`config.mk`:
```
export PLATFORM = ihp-sg13g2
export DESIGN_NAME = sfx_sequencer
export DESIGN_NICKNAME = d
export VERILOG_FILES = /design/src/rtl/sfx_sequencer.sv
export SDC_FILE = /design/constraint.sdc
export NUM_CORES = 1
export LEC_CHECK = 0
export BUFFER_PORTS_ARGS = -buffer_cell sg13g2_buf_2
export CORE_ASPECT_RATIO = 1.5
export CORE_MARGIN = 30
export CORE_UTILIZATION = 30
export CTS_CLUSTER_SIZE = 5
export DETAILED_ROUTE_END_ITERATION = 10
export HOLD_SLACK_MARGIN = 0.02
export SLEW_MARGIN = 20
export SYNTH_ARGS = -nofsm -noshare
export SYNTH_HDL_FRONTEND = slang
export SYNTH_SLANG_ARGS = --single-unit
```
`constraint.sdc`:
```
create_clock -name clk -period 4.2 [get_ports clk]
set_clock_uncertainty 0.1 [all_clocks]
set_input_delay 0.84 -clock clk [delete_from_list [all_inputs] [get_ports clk]]
set_output_delay 0.84 -clock clk [all_outputs]
set_load 0.02 [all_outputs]
```
`src/rtl/sfx_sequencer.sv`:
```
`timescale 1ns/1ps
`default_nettype none
// ============================================================================
// Module      : sfx_sequencer
// Description : Square-wave sound-effect player. A rising edge on trigger
//               plays up to NUM_NOTES notes of NOTE_LEN cycles each. Every
//               note has its own half-period (0 = rest). The note table and
//               length are latched at start.
//               Optional feature macro: SFX_LOOP_EN (adds the loop input;
//               when high at the end of the last note the sequence repeats).
// Revision    : 1.0 - initial release
// ============================================================================
module sfx_sequencer #(
    parameter int NUM_NOTES = 4,
    parameter int HP_W      = 17,
    parameter int NOTE_LEN  = 3125000,
    parameter int LEN_W     = $clog2(NUM_NOTES) + 1,
    parameter int RETRIGGER = 1
) (
    input  logic                      clk,
    input  logic                      reset,
`ifdef SFX_LOOP_EN
    input  logic                      loop,
`endif
    input  logic                      trigger,
    input  logic [NUM_NOTES*HP_W-1:0] note_half_period,
    input  logic [LEN_W-1:0]          seq_len,
    output logic                      sound_out,
    output logic                      busy,
    output logic                      done
);

    localparam int DUR_W = $clog2(NOTE_LEN);

    localparam logic [DUR_W-1:0] c_DUR_LAST = DUR_W'(NOTE_LEN - 1);
    localparam logic [DUR_W-1:0] c_DUR_ONE  = DUR_W'(1);
    localparam logic [LEN_W-1:0] c_MAX_LEN  = LEN_W'(NUM_NOTES);
    localparam logic [LEN_W-1:0] c_LEN_ONE  = LEN_W'(1);
    localparam logic [HP_W-1:0]  c_HP_ONE   = HP_W'(1);

    typedef enum logic [0:0] {
        S_IDLE = 1'b0,
        S_PLAY = 1'b1
    } state_t;

    state_t                    state_q, state_d;
    logic                      trig_q;
    logic                      armed_q, armed_d;
    logic [NUM_NOTES*HP_W-1:0] table_q, table_d;
    logic [LEN_W-1:0]          len_q, len_d;
    logic [LEN_W-1:0]          note_idx_q, note_idx_d;
    logic [DUR_W-1:0]          dur_cnt_q, dur_cnt_d;
    logic [HP_W-1:0]           tone_cnt_q, tone_cnt_d;
    logic                      sound_q, sound_d;
    logic                      busy_q, busy_d;
    logic                      done_q, done_d;

    logic                      w_rise;
    logic                      w_can_start;
    logic                      w_do_start;
    logic                      w_loop;
    logic                      w_dur_end;
    logic                      w_last_note;
    logic [LEN_W-1:0]          w_len_in;
    logic [LEN_W-1:0]          w_idx_nxt;
    logic [HP_W-1:0]           w_cur_hp;
    logic [HP_W-1:0]           w_nxt_hp;

`ifdef SFX_LOOP_EN
    assign w_loop = loop;
`else
    assign w_loop = 1'b0;
`endif

    // armed_q blocks a "rise" caused purely by reset clearing the edge
    // register while trigger is still held high: trigger must be seen low
    // after reset before a new edge counts.
    assign w_rise      = trigger & ~trig_q & armed_q;
    assign w_can_start = w_rise & (seq_len != '0);
    assign w_len_in    = (seq_len > c_MAX_LEN) ? c_MAX_LEN : seq_len;
    assign w_dur_end   = (dur_cnt_q == c_DUR_LAST);
    assign w_last_note = (note_idx_q == (len_q - c_LEN_ONE));
    assign w_idx_nxt   = note_idx_q + c_LEN_ONE;

    // Select half-periods of the current and the following latched note.
    always_comb begin
        w_cur_hp = '0;
        w_nxt_hp = '0;
        for (int i = 0; i < NUM_NOTES; i++) begin
            if (note_idx_q == LEN_W'(i)) begin
                w_cur_hp = table_q[i*HP_W +: HP_W];
            end
            if (w_idx_nxt == LEN_W'(i)) begin
                w_nxt_hp = table_q[i*HP_W +: HP_W];
            end
        end
    end

    // Next-state logic: start/restart, tone generation, note sequencing.
    always_comb begin
        state_d    = state_q;
        armed_d    = armed_q | ~trigger;
        table_d    = table_q;
        len_d      = len_q;
        note_idx_d = note_idx_q;
        dur_cnt_d  = dur_cnt_q;
        tone_cnt_d = tone_cnt_q;
        sound_d    = sound_q;
        busy_d     = busy_q;
        done_d     = 1'b0;
        w_do_start = 1'b0;

        case (state_q)
            S_IDLE: begin
                if (w_can_start) begin
                    w_do_start = 1'b1;
                end
            end
            S_PLAY: begin
                if (w_dur_end && w_last_note) begin
                    // Natural completion: a coincident rise starts a fresh
                    // sequence but the finished one still reports done.
                    if (w_can_start) begin
                        w_do_start = 1'b1;
                        done_d     = 1'b1;
                    end else if (w_loop) begin
                        note_idx_d = '0;
                        dur_cnt_d  = '0;
                        tone_cnt_d = '0;
                        sound_d    = (table_q[HP_W-1:0] != '0);
                    end else begin
                        state_d    = S_IDLE;
                        busy_d     = 1'b0;
                        sound_d    = 1'b0;
                        dur_cnt_d  = '0;
                        tone_cnt_d = '0;
                        done_d     = 1'b1;
                    end
                end else if (w_can_start && (RETRIGGER != 0)) begin
                    w_do_start = 1'b1;
                end else if (w_dur_end) begin
                    // Every note begins on its high phase.
                    note_idx_d = w_idx_nxt;
                    dur_cnt_d  = '0;
                    tone_cnt_d = '0;
                    sound_d    = (w_nxt_hp != '0);
                end else begin
                    dur_cnt_d = dur_cnt_q + c_DUR_ONE;
                    if (w_cur_hp != '0) begin
                        if (tone_cnt_q == (w_cur_hp - c_HP_ONE)) begin
                            tone_cnt_d = '0;
                            sound_d    = ~sound_q;
                        end else begin
                            tone_cnt_d = tone_cnt_q + c_HP_ONE;
                        end
                    end else begin
                        sound_d = 1'b0;
                    end
                end
            end
            default: begin
                state_d = S_IDLE;
            end
        endcase

        if (w_do_start) begin
            state_d    = S_PLAY;
            table_d    = note_half_period;
            len_d      = w_len_in;
            note_idx_d = '0;
            dur_cnt_d  = '0;
            tone_cnt_d = '0;
            busy_d     = 1'b1;
            sound_d    = (note_half_period[HP_W-1:0] != '0);
        end
    end

    // State and datapath registers with synchronous reset.
    always_ff @(posedge clk) begin
        if (reset) begin
            state_q    <= S_IDLE;
            trig_q     <= 1'b0;
            armed_q    <= 1'b0;
            table_q    <= '0;
            len_q      <= '0;
            note_idx_q <= '0;
            dur_cnt_q  <= '0;
            tone_cnt_q <= '0;
            sound_q    <= 1'b0;
            busy_q     <= 1'b0;
            done_q     <= 1'b0;
        end else begin
            state_q    <= state_d;
            trig_q     <= trigger;
            armed_q    <= armed_d;
            table_q    <= table_d;
            len_q      <= len_d;
            note_idx_q <= note_idx_d;
            dur_cnt_q  <= dur_cnt_d;
            tone_cnt_q <= tone_cnt_d;
            sound_q    <= sound_d;
            busy_q     <= busy_d;
            done_q     <= done_d;
        end
    end

    assign sound_out = sound_q;
    assign busy      = busy_q;
    assign done      = done_q;

endmodule
`default_nettype wire

```
Word-level counts from Yosys, hierarchy flattened
Index checks and enable logic that the tools add are counted.
Storage, ports and cells
  output and inout port bits: 3
  input bits: 74
  flip-flop bits (word level): 119
  logic and storage cells: 93
Operators by class
  magnitude comparators: 1
  $add $sub $neg: 5
  reduce and logical (&&, ||, !) cells: 17
  bitwise logic cells: 10
  mux-type cells: 38
  eq/ne operators: 11
Operators with widths (number)
  two-way mux 17 bit: 14
  two-way mux 22 bit: 4
  nonzero test 17 bit: 3
  adder 22 x 1 -> 22 bit (second input constant): 1
  equality test 22 bit (second input constant): 1
  adder 17 x 1 -> 17 bit (second input constant): 1
  equality test 17 bit: 1
  subtractor 17 x 1 -> 17 bit (second input constant): 1
  two-way mux 1 bit: 16
  equality test 3 x 2 -> 1 bit (second input constant): 4
  two-way mux 3 bit: 4
  AND reduction 3 bit: 3
  equality test 3 x 1 -> 1 bit (second input constant): 2
  logical NOT 3 bit: 2
  NOT 1 bit: 6
  nonzero test 3 bit: 2
  inequality test 5 x 4 -> 1 bit (second input constant): 1
  AND reduction 4 bit: 1
  nonzero test 2 bit: 2
  OR reduction 2 bit: 2
  adder 3 x 1 -> 3 bit (second input constant): 1
  AND 1 bit: 3
  equality test 3 bit: 1
  greater-than comparator 3 bit (second input constant): 1
  other kinds (5): 5

Longest topological paths before layout
Gate-level depths: netlist of run 1.
  depth in word-level cells: 14
  gate-level depth with buffers: 15
  mapped depth without buffers: 9

Least setup slack after synthesis of run 1
OpenSTA, ideal clock, no wires.
  kind: input-to-reg
  from: input port seq_len[2]
  to: register dur_cnt_q[9]
  cell stages on the path: 12
  library setup time: 0.130 ns
  buffers on the path: 3
  setup slack: 1.901 ns
  required time: 3.970 ns
  arrival: 2.069 ns
  cells stage by stage: or3_1 nand3_1 buf_1 nand2_1 buf_1 nor2_1 and2_1 buf_1 nor2b_1 nand4_1 nor2b_1 nor3_1
On the way
  longest elaborated chain between the ends: 4
  elaborated cells on any way between the ends: 6
  those cells by class: 1 x mux; 2 x bitwise; 3 x reduce/logical
Ends and longest elaborated chain
  start, declared: RTL line 27  | input logic [LEN_W-1:0] seq_len,
  nonzero test 3 bit (*): RTL line 79  | assign w_can_start = w_rise & (seq_len != '0);
  AND 1 bit (*): RTL line 79
  two-way mux 1 bit / NOT 1 bit (equally long branches)
  OR reduction 2 bit (no source line) / AND reduction 2 bit (equally long branches)
  end signal, assigned: RTL line 199  | dur_cnt_q <= dur_cnt_d;
  end, declared: RTL line 52  | logic [DUR_W-1:0] dur_cnt_q, dur_cnt_d;
Every way passes the cells marked *; elsewhere a longest branch is shown, timed or not.
A chain may end at the register's enable or synchronous reset.

Final worst setup path of run 1
  from: register note_idx_q[1]
  to: register tone_cnt_q[15]
On the way
  longest elaborated chain between the ends: 12
  elaborated cells on any way between the ends: 20
  those cells by class: 1 x add/sub; 5 x eq/ne; 9 x mux; 5 x reduce/logical
Ends and longest elaborated chain
  start, declared: RTL line 51  | logic [LEN_W-1:0] note_idx_q, note_idx_d;
  start signal, assigned: RTL line 198  | note_idx_q <= note_idx_d;
  logical NOT 3 bit: RTL line 90  | if (note_idx_q == LEN_W'(i)) begin
  two-way mux 17 bit (4 in series): RTL line 90
  subtractor 17 x 1 -> 17 bit: RTL line 150  | if (tone_cnt_q == (w_cur_hp - c_HP_ONE)) begin
  equality test 17 bit: RTL line 150
  two-way mux 17 bit: RTL line 150
  two-way mux 17 bit: RTL line 149  | if (w_cur_hp != '0) begin
  two-way mux 17 bit: RTL line 141  | end else if (w_dur_end) begin
  two-way mux 17 bit: RTL line 139  | end else if (w_can_start && (RETRIGGER != 0)) begin
  two-way mux 17 bit: RTL line 120  | if (w_dur_end && w_last_note) begin
  end signal, assigned: RTL line 200  | tone_cnt_q <= tone_cnt_d;
  end, declared: RTL line 53  | logic [HP_W-1:0] tone_cnt_q, tone_cnt_d;
Parallel ways exist; a longest one is shown, timed or not. The select of a mux whose other input is x is not followed.

==> results.cfg, run 1 <==
[outcome]
outcome = finished, violations left
violations = max-fanout violations

[power_and_ir_drop]
p_leak_nw = 1720
finalPower_w = 0.00336
p_per_area_nw_per_um2 = 213
vdd_drop_max_v = 0.00278

[yosys]
seq_area_frac_synth_pct = 45.4
postSynthAreaPerCell_um2 = 15.9
syn_area_um2 = 12800
yosysUniqueCellTypes = 34
synthCells = 809
synth_seq_cells = 119
synth_ff_type = dfrbpq_1
ys_warn_count = 1

[floorplanning]
die-area_um2 = 71700
die_w_um = 229
core_um2 = 42000
start_util_pct = 30.5
tap_cells = 0
design.portCount = 77
fp-row-count = 66
die-height_um = 313

[timing]
fin_tns_setup_ns = 0
fin_hold_ws_ns = 0.192
max_slew_margin_pct = 79.9
hold_violations = 0
min_period_ns = 2.91
drv_fanout = 1
worstMarginPinSlew_ns = 0.504
rsz0062_at_grt = no
worst_slack_ns = 1.29
post-route-period-util_pct = 69.3
setup_viol = 0
fmax_mhz = 343
drv_slew = 0

[worst_setup_path]
cp.required_ns = 4.33
rrSetupSlack_ns = 1.29
crit_end = tone_cnt_q[15]$_SDFFE_PP0P_
critPathCaptureType = flop
arrival_ns = 3.05
critPathLaunch = note_idx_q[1]$_SDFFE_PP0P_
worstReg2RegEnd = tone_cnt_q[15]$_SDFFE_PP0P_
worst-path-max-fanout = 8
criticalPathCategory = reg -> reg
r2r-start = note_idx_q[1]$_SDFFE_PP0P_
reg2reg_depth = 13
start_kind = flop

[layout]
area_delta_synth_final_pct = 22.8
final_util_pct = 37.5
diodes = 0
drive_gt1_share_pct = 12.8
nets = 1124

[placement]
routabilityCongestion = 0.517
numPortBuffers = 76
pre_cts_slack_ns = 1.32
hpwl_um = 23500

[cts]
numCtsBuffers = 49
cts_setup_buffers = 0
clockBufferDepth = 3
h-tree-depth = 5
cts_resized = 0
clkTransAtPathRegs_ns = 0.02
tritoncts = built
cts_hold_buf = 0
clock-sinks = 119
clk_latency_ns = 0.37
root_buffer = buf_8

[worst_hold_path]
worstHoldPathCells = 2
min_path_type = reg -> reg

[route]
first_pass_iters = 4
wl_metal2_um = 16200
ant_nets = 0
drt_wl_total_um = 28500
drc = 0
vias = 6434
drtIter0Drc = 444
post_drt_via_cell_ratio = 6.09
routedWlPerCell_um = 27.0
metal4_wirelength_um = 2190
wl_metal3_um = 10100

[global_routing]
first_global_vias = 6291
grt_antenna_before_repair = 0
grt_start_max_net_pins = 17
track_usage_pct = 5.38
grt_pass1_wl_um = 43500
overflow = 0

[job]
drv_cap = 0
per-stage QoR:
stage          instances  area, µm²
6_report            1057      15800
5_1_grt             1057      15800
4_1_cts             1057      15800
3_5_place_dp         999      14200
3_3_place_gp         999      14200
2_1_floorplan        927      13700
cell type report:
type	instances	area, µm²
multi-input combinational	608	6310
sequential	119	5830
fill	2679	26300
clock inverter	9	49.0
timing repair buffer	136	1120
clock buffer	49	1500
tie	119	864
inverter	17	92.5
worst min path at each step:
stage	startpoint	endpoint
after floorplan	armed_q$_SDFF_PP0_	armed_q$_SDFF_PP0_
after global placement	armed_q$_SDFF_PP0_	armed_q$_SDFF_PP0_
after detailed placement	armed_q$_SDFF_PP0_	armed_q$_SDFF_PP0_
after CTS	armed_q$_SDFF_PP0_	armed_q$_SDFF_PP0_
after global routing	armed_q$_SDFF_PP0_	armed_q$_SDFF_PP0_
final	armed_q$_SDFF_PP0_	armed_q$_SDFF_PP0_
cells in the mapped netlist, types with 4 or more instances:
library cell	count	share of area [%]
inv_1	17	0.72
xor2_1	19	2.1
buf_1	53	3.0
a22oi_1	13	1.1
nor2_1	50	2.8
and4_1	4	0.45
a221oi_1	7	0.79
or4_1	4	0.45
a21oi_1	81	5.7
nor3_2	9	1.1
nand3_1	24	1.7
nor2b_1	13	0.92
dfrbpq_1	119	45
buf_8	4	0.73
nor3_1	28	2.0
mux2_1	10	1.4
a21o_1	5	0.49
nand2_1	172	9.7
and2_1	10	0.71
and3_1	10	0.99
o21ai_1	21	1.5
mux4_1	16	4.7
nand2b_1	12	0.85
buf_4	5	0.57
nand4_1	17	1.4
nor4_1	26	2.2
or3_1	4	0.40
or2_1	12	0.85
xnor2_1	32	3.6
nand3b_1	8	0.79
cells in the final DEF (no fill, tap or decap), drive strengths merged, types with 21 or more instances in the layout:
cell / count
dfrbpq: 119
nor3: 37
nor2: 50
inv: 26
nor4: 27
nand2: 172
buf: 185
o21ai: 21
tiehi: 119
a21oi: 81
nand3: 24
xnor2: 32
critical path, stage by stage (launching register included):
cell and delay [ns]:
dfrbpq_1 0.27, buf_1 0.22, buf_1 0.22, buf_1 0.25, mux4_1 0.20, or4_1 0.19, nor4_1 0.20, or2_1 0.14
a21o_1 0.11, nand4_1 0.12, a221oi_1 0.17, and4_1 0.27, buf_1 0.23, nor3_1 0.08
report_power, final:
group          total, W  internal, W  switching [W]
clock network   0.00158      0.00113       0.000448
logic          0.000187    0.0000780       0.000109
registers       0.00159      0.00157      0.0000187
total           0.00336      0.00278       0.000575
cell families after synthesis:
family                 synth area share (%)
AO/OA/AOI/OAI                          9.59
multiplexers                           6.16
other                                0.0565
buffers and inverters                  5.44
AND/OR/NAND/NOR                        27.6
flip-flops                             45.4
XOR/XNOR                               5.77
flip-flops by register name, indices dropped and copies added, names as in the netlist:
signal,count
len_q,3
state_q,1
armed_q,1
busy,1
note_idx_q,3
trig_q,1
dur_cnt_q,22
table_q,68
sound_out,1
tone_cnt_q,17
done,1
per-layer routing:
| metal | GRT usage, % | share of wire (%) | up-vias |
|---|---|---|---|
| Metal1 | - | - | 3280 |
| Metal2 | 15.3 | 57 | 2916 |
| Metal3 | 6.84 | 36 | 234 |
| Metal4 | 0.315 | 7.7 | 4 |
| Metal5 | 0 | 0.13 | - |
Note: power is estimated with default switching activity, not from simulation.
==> run 2, diff against run 1 <==
--- a/config.mk
+++ b/config.mk
@@ -5,6 +5,7 @@
 export SDC_FILE = /design/constraint.sdc
 export NUM_CORES = 1
 export LEC_CHECK = 0
+export ABC_AREA = 1
 export BUFFER_PORTS_ARGS = -buffer_cell sg13g2_buf_2
 export CORE_ASPECT_RATIO = 1.5
 export CORE_MARGIN = 30
==> constraint.sdc (replaced) <==
create_clock -name clk -period 2.72 [get_ports clk]
set_clock_uncertainty 0.1 [all_clocks]
set_input_delay 0.544 -clock clk [delete_from_list [all_inputs] [get_ports clk]]
set_output_delay 0.544 -clock clk [all_outputs]
set_load 0.02 [all_outputs]
==> run 2 against run 1 <==
Effect of this change: sequential share of layout area grew 0.12 points; non-clock buffer count grew 19; maximum frequency up 15%; the run still ends with max-fanout violations unresolved; setup slack worse by 1.1 ns; critical path depth increased by 5.
==> results.cfg, run 2 <==
[layout]
largest_reg_flops = 68
reg_top3 = table_q: 68 flops, dur_cnt_q: 22 flops, tone_cnt_q: 17 flops
drive_gt1_share_pct = 14.4
area_delta_synth_final_pct = 27.6
nets = 1252
top_register = table_q
diodes = 0
final_cell_mix = inv_1 (149), nand2_1 (131), tiehi (119), dfrbpq_1 (116), o21ai_1 (93)
final_common_cell = inv_1

[power_and_ir_drop]
p_int_w = 0.00433
p_clk_share_pct = 46.7
p_leak_nw = 1620
power_frac_seq_pct = 46.9
p_switching_w = 0.000938
vdd_drop_max_v = 0.0385
finalPower_w = 0.00527
p_per_area_nw_per_um2 = 335
power_frac_comb_pct = 6.4
switching_share_pct = 17.8

[timing]
setup_viol = 0
worstMarginPinSlew_ns = 0.339
fmax_mhz = 395
worst_slack_ns = 0.189
drv_slew = 0
drv_fanout = 1
min_period_ns = 2.53
fin_hold_ws_ns = 0.198
post-route-period-util_pct = 93.1
hold_violations = 0
rsz0062_at_grt = yes
max_slew_margin_pct = 86.5

[yosys]
syn_area_um2 = 12300
synth_commonest_cells = inv_1 (140), nand2_1 (137), dfrbpq_1 (119), o21ai_1 (93), nor2_1 (73)
ys_warn_count = 1
netlist_top_cells_area = dfrbpq_1 (47%), nand2_1 (8.1%), o21ai_1 (6.8%)
seq_area_frac_synth_pct = 47.3
synth_largest_area_cell = dfrbpq_1
yosysUniqueCellTypes = 30
yosysMostFrequentCell = inv_1
synth_ff_type = dfrbpq_1
synth_seq_cells = 119
synthCells = 893
yosys.area.top_type_share_pct = 47.3
postSynthAreaPerCell_um2 = 13.8

[route]
routedWlPerCell_um = 23.3
ant_nets = 0
first_pass_iters = 5
post_drt_via_cell_ratio = 5.45
drc = 0
drt_wl_total_um = 27600
vias = 6460
drtIter0Drc = 318

[cts]
clk_latency_ns = 0.38
clkTransAtPathRegs_ns = 0.02
clockBufferDepth = 3
root_buffer = buf_8
cts_hold_buf = 0
h-tree-depth = 5
tritoncts = built
numCtsBuffers = 49
clock-sinks = 119

[floorplanning]
tap_cells = 0
die-area_um2 = 69500
die-height_um = 308
core_um2 = 40600
start_util_pct = 30.4
design.portCount = 77
die_w_um = 226
fp-row-count = 65

[worst_setup_path]
r2r-start = note_idx_q[2]$_SDFFE_PP0P_
critPathCaptureType = flop
start_kind = flop
arrival_ns = 2.68
cp.required_ns = 2.87
criticalPathCategory = reg -> reg
critPathLaunch = note_idx_q[2]$_SDFFE_PP0P_
worst-path-max-fanout = 8

[job]
drv_cap = 0

[global_routing]
track_usage_pct = 5.34
first_global_vias = 6472
grt_antenna_before_repair = 0
grt_pass1_wl_um = 42600
overflow = 0
grt_start_max_net_pins = 17

[placement]
routabilityCongestion = 0.506
hpwl_um = 22200
numPortBuffers = 76
pre_cts_slack_ns = 0.0911

[outcome]
violations = max-fanout violations
outcome = finished, violations left

[worst_hold_path]
min_path_type = reg -> reg
min_from = armed_q$_SDFF_PP0_
## run 2: cell types whose count changed in the layout (fill, tap and decap cells not counted), moves of 16 or more
cell	change
nand3_1	+20
nor2_1	+19
inv_1	+123
mux4_1	-16
nor3_1	+16
xor2_1	-18
o21ai_1	+72
nand2_1	-41
a21oi_1	-19
## run 2: critical path: stages (launching register included)
cell      delay, ns
dfrbpq_2       0.23
inv_2          0.09
nand3_1        0.13
o21ai_1        0.09
nor2_1         0.17
nand4_1        0.14
buf_2          0.13
nor3_2         0.08
nand4_1        0.16
nor3_1         0.14
nand3_1        0.15
nand2b_1       0.08
nand2_2        0.06
xnor2_1        0.07
nor2b_1        0.11
nand3_1        0.15
nor3_2         0.18
buf_8          0.13
nor3_1         0.04
## run 2: power groups by stage
stage,registers [W],clock network (W),logic (W)
final,0.00247,0.00246,0.000339
after CTS,0.00247,0.00248,0.000330
after floorplan,0.00248,0,0.000221
after detailed placement,0.00249,0,0.000328
after global routing,0.00247,0.00258,0.000380
after global placement,0.00249,0,0.000325
## run 2: cells by family after synthesis
| family | share of synthesized area (%) |
|---|---|
| buffers and inverters | 9.59 |
| and+or+nand+nor | 27.0 |
| DFF | 47.3 |
| AOI/OAI and AO/OA | 13.3 |
| other | 0.0589 |
| xor gates and xnor gates | 2.82 |
## run 2: cell type report
class | instances | area, µm²
Fill cell | 2657 | 24800
Clock buffer | 49 | 1500
Clock inverter | 9 | 49.0
Inverter | 145 | 806
Sequential cell | 119 | 5840
Tie cell | 119 | 864
Timing Repair Buffer | 155 | 1310
Multi-Input combinational cell | 589 | 5360
## run 2: worst paths after layout
check / cells after the start / slack (ns) / to
min reg2reg: 2 / 0.20 / armed_q$_SDFF_PP0_
min: 2 / 0.20 / armed_q$_SDFF_PP0_
max reg2reg: 18 / 0.19 / tone_cnt_q[2]$_SDFFE_PP0P_
max: 18 / 0.19 / tone_cnt_q[2]$_SDFFE_PP0P_
## run 2: per-layer routing
metal / up-vias / GRT usage (%) / wire [µm]
Metal3: 135 / 7.90 / 11300
Metal5: - / 0 / 7
Metal1: 3487 / - / -
Metal2: 2836 / 14.1 / 15600
Metal4: 2 / 0.0569 / 720
## run 2: metrics by stage
stage	setup TNS (ns)	std cells	area, µm²	utilization, %
6_report	0	1185	15700	38.8
5_1_grt	-0.541	1185	15700	38.8
4_1_cts	0	1169	15500	38.3
3_5_place_dp	0	1111	14000	34.4
3_3_place_gp	0	1111	14000	34.4
2_1_floorplan	0	1011	13200	-
## run 2: repair_timing
action                                  4_1_cts  5_1_grt
endpoints found under the setup margin        0       19
setup buffers                                 0       17
resized for setup                             0       24
==> run 3, diff against run 2 <==
--- a/config.mk
+++ b/config.mk
@@ -5,7 +5,6 @@
 export SDC_FILE = /design/constraint.sdc
 export NUM_CORES = 1
 export LEC_CHECK = 0
-export ABC_AREA = 1
 export BUFFER_PORTS_ARGS = -buffer_cell sg13g2_buf_2
 export CORE_ASPECT_RATIO = 1.5
 export CORE_MARGIN = 30
==> run 3 against run 2 <==
Effect of this change: flip-flop and latch count stayed put; design area is 1.1% higher; non-clock buffer count is 8 lower; highest routed layer is now Metal4; the flow still finishes with violations (max-fanout violations); combinational power is 14% lower; first-iteration DRC count is 34% higher; setup slack better by 0.033 ns; total power is 1.5% lower; sequential power hardly changed; critical endpoint is now tone_cnt_q[15]$_SDFFE_PP0P_; critical path depth is 7 lower; clock-buffer cell count stayed put; maximum frequency is 1.3% higher.
==> results.cfg, run 3 (synthesis results as in run 1) <==
[worst_setup_path]
critPathCaptureType = flop
worst_path_largest_cell_delay_ns = 0.34
arrival_ns = 2.64
crit_buf_inv = 2
worst-path-max-fanout = 8
cp.required_ns = 2.86
criticalPathCategory = reg -> reg
crit_chain = buf_1 > mux4_1 > nor4_1 > or2_1 > and3_1 > a21o_1 > nand4_1 > a221oi_1 > and4_1 > buf_1 > nor3_1
crit_family = simple AND/OR/NAND/NOR gates
crit_slowest_cell = mux4_1
crit_path_frequent_cell = buf_1
start_kind = flop

[floorplanning]
core_um2 = 42000
die_w_um = 229
design.portCount = 77
start_util_pct = 30.5
fp-row-count = 66
die-height_um = 313
tap_cells = 0
die-area_um2 = 71700

[route]
drc = 0
vias = 6287
wl_metal2_um = 16400
drtIter0Drc = 426
wl_metal3_um = 9960
post_drt_via_cell_ratio = 5.89
first_pass_iters = 4
routedWlPerCell_um = 26.3
drt_wl_total_um = 28100
ant_nets = 0
metal4_wirelength_um = 1760

[power_and_ir_drop]
p_clk_share_pct = 47.1
p_switching_w = 0.000888
p_per_area_nw_per_um2 = 326
p_leak_nw = 1700
p_int_w = 0.00430
switching_share_pct = 17.1
power_frac_seq_pct = 47.3
vdd_drop_max_v = 0.00890
power_frac_comb_pct = 5.6

[timing]
min_period_ns = 2.50
worstMarginPinSlew_ns = 0.415
fin_hold_ws_ns = 0.190
fmax_mhz = 400
hold_violations = 0
drv_slew = 0
max_slew_margin_pct = 83.5
post-route-period-util_pct = 91.8
setup_viol = 0
fin_tns_setup_ns = 0
drv_fanout = 1
rsz0062_at_grt = no

[layout]
top_register = table_q
nets = 1135
final_cell_mix = nand2_1 (172), dfrbpq_1 (119), tiehi (119), a21oi_1 (81), buf_2 (80)
area_delta_synth_final_pct = 23.8
diodes = 0
instances_no_fill = 1068
nFillCells = 2708
drive_gt1_share_pct = 13.3
final_common_cell = nand2_1
largest_reg_flops = 68
final_area_um2 = 15900
reg_top3 = table_q: 68 flops, dur_cnt_q: 22 flops, tone_cnt_q: 17 flops

[cts]
clockBufferDepth = 3
clk_latency_ns = 0.37
clock-sinks = 119
clkTransAtPathRegs_ns = 0.02
cts_hold_buf = 0
cts_resized = 0
tritoncts = built
root_buffer = buf_8
numCtsBuffers = 49
cts_setup_buffers = 0
h-tree-depth = 5

[global_routing]
grt_pass1_wl_um = 42700
grt_antenna_before_repair = 0
overflow = 0
first_global_vias = 6172
track_usage_pct = 5.30
grt_start_max_net_pins = 17

[worst_hold_path]
min_path_type = reg -> reg

[placement]
dp_cells = 1010
numPortBuffers = 76
routabilityCongestion = 0.519
place_area_um2 = 14300
hpwl_um = 22900

[outcome]
outcome = finished, violations left
violations = max-fanout violations

[job]
drv_cap = 0
-- run 3: through the flow --
stage	total power, W	worst slack [ns]	util [%]
finish	0.00519	0.222	37.8
global route	0.00533	0.0396	37.8
CTS	0.00521	0.239	37.8
detailed placement	0.00276	0.252	34.1
global placement	0.00275	0.292	34.1
floorplan	0.00265	0.594	-
-- run 3: area by class of cell --
class	count	area [µm²]	area share (%)
multi-input combinational	608	6310	39.7
sequential	119	5830	36.7
clock buffer	49	1500	9.46
timing repair buffer	147	1250	7.88
tie	119	864	5.43
inverter	17	92.5	0.582
clock inverter	9	49.0	0.308
-- run 3: path summary, 6_finish.rpt --
check | from | endpoint | slack [ns] | cells after the start
worst min-delay path | armed_q$_SDFF_PP0_ | armed_q$_SDFF_PP0_ | 0.19 | 2
worst min register to register | armed_q$_SDFF_PP0_ | armed_q$_SDFF_PP0_ | 0.19 | 2
worst max register to register | note_idx_q[0]$_SDFFE_PP0P_ | tone_cnt_q[15]$_SDFFE_PP0P_ | 0.22 | 11
worst max-delay path | note_idx_q[0]$_SDFFE_PP0P_ | tone_cnt_q[15]$_SDFFE_PP0P_ | 0.22 | 11
-- run 3: tightest hold or removal path: cells and delay by family (launching register included) --
family / cells / cell delay [ns]
DFF: 1 / 0.17
buffers and inverters: 1 / 0.03
AOI/OAI and AO/OA: 1 / 0.05
-- run 3: metal layers --
layer | part of all wire (%) | vias to the layer above | GRT usage, %
Metal3 | 35 | 195 | 6.71
Metal1 | - | 3303 | -
Metal4 | 6.3 | 0 | 0.321
Metal2 | 58 | 2789 | 15.1
Metal5 | 0 | - | 0
-- run 3: power groups by stage --
stage / Combinational, W / Clock (W) / Sequential, W
floorplan: 0.000193 / 0 / 0.00246
global placement: 0.000283 / 0 / 0.00247
detailed placement: 0.000286 / 0 / 0.00247
CTS: 0.000287 / 0.00247 / 0.00245
global route: 0.000323 / 0.00255 / 0.00246
finish: 0.000290 / 0.00244 / 0.00245
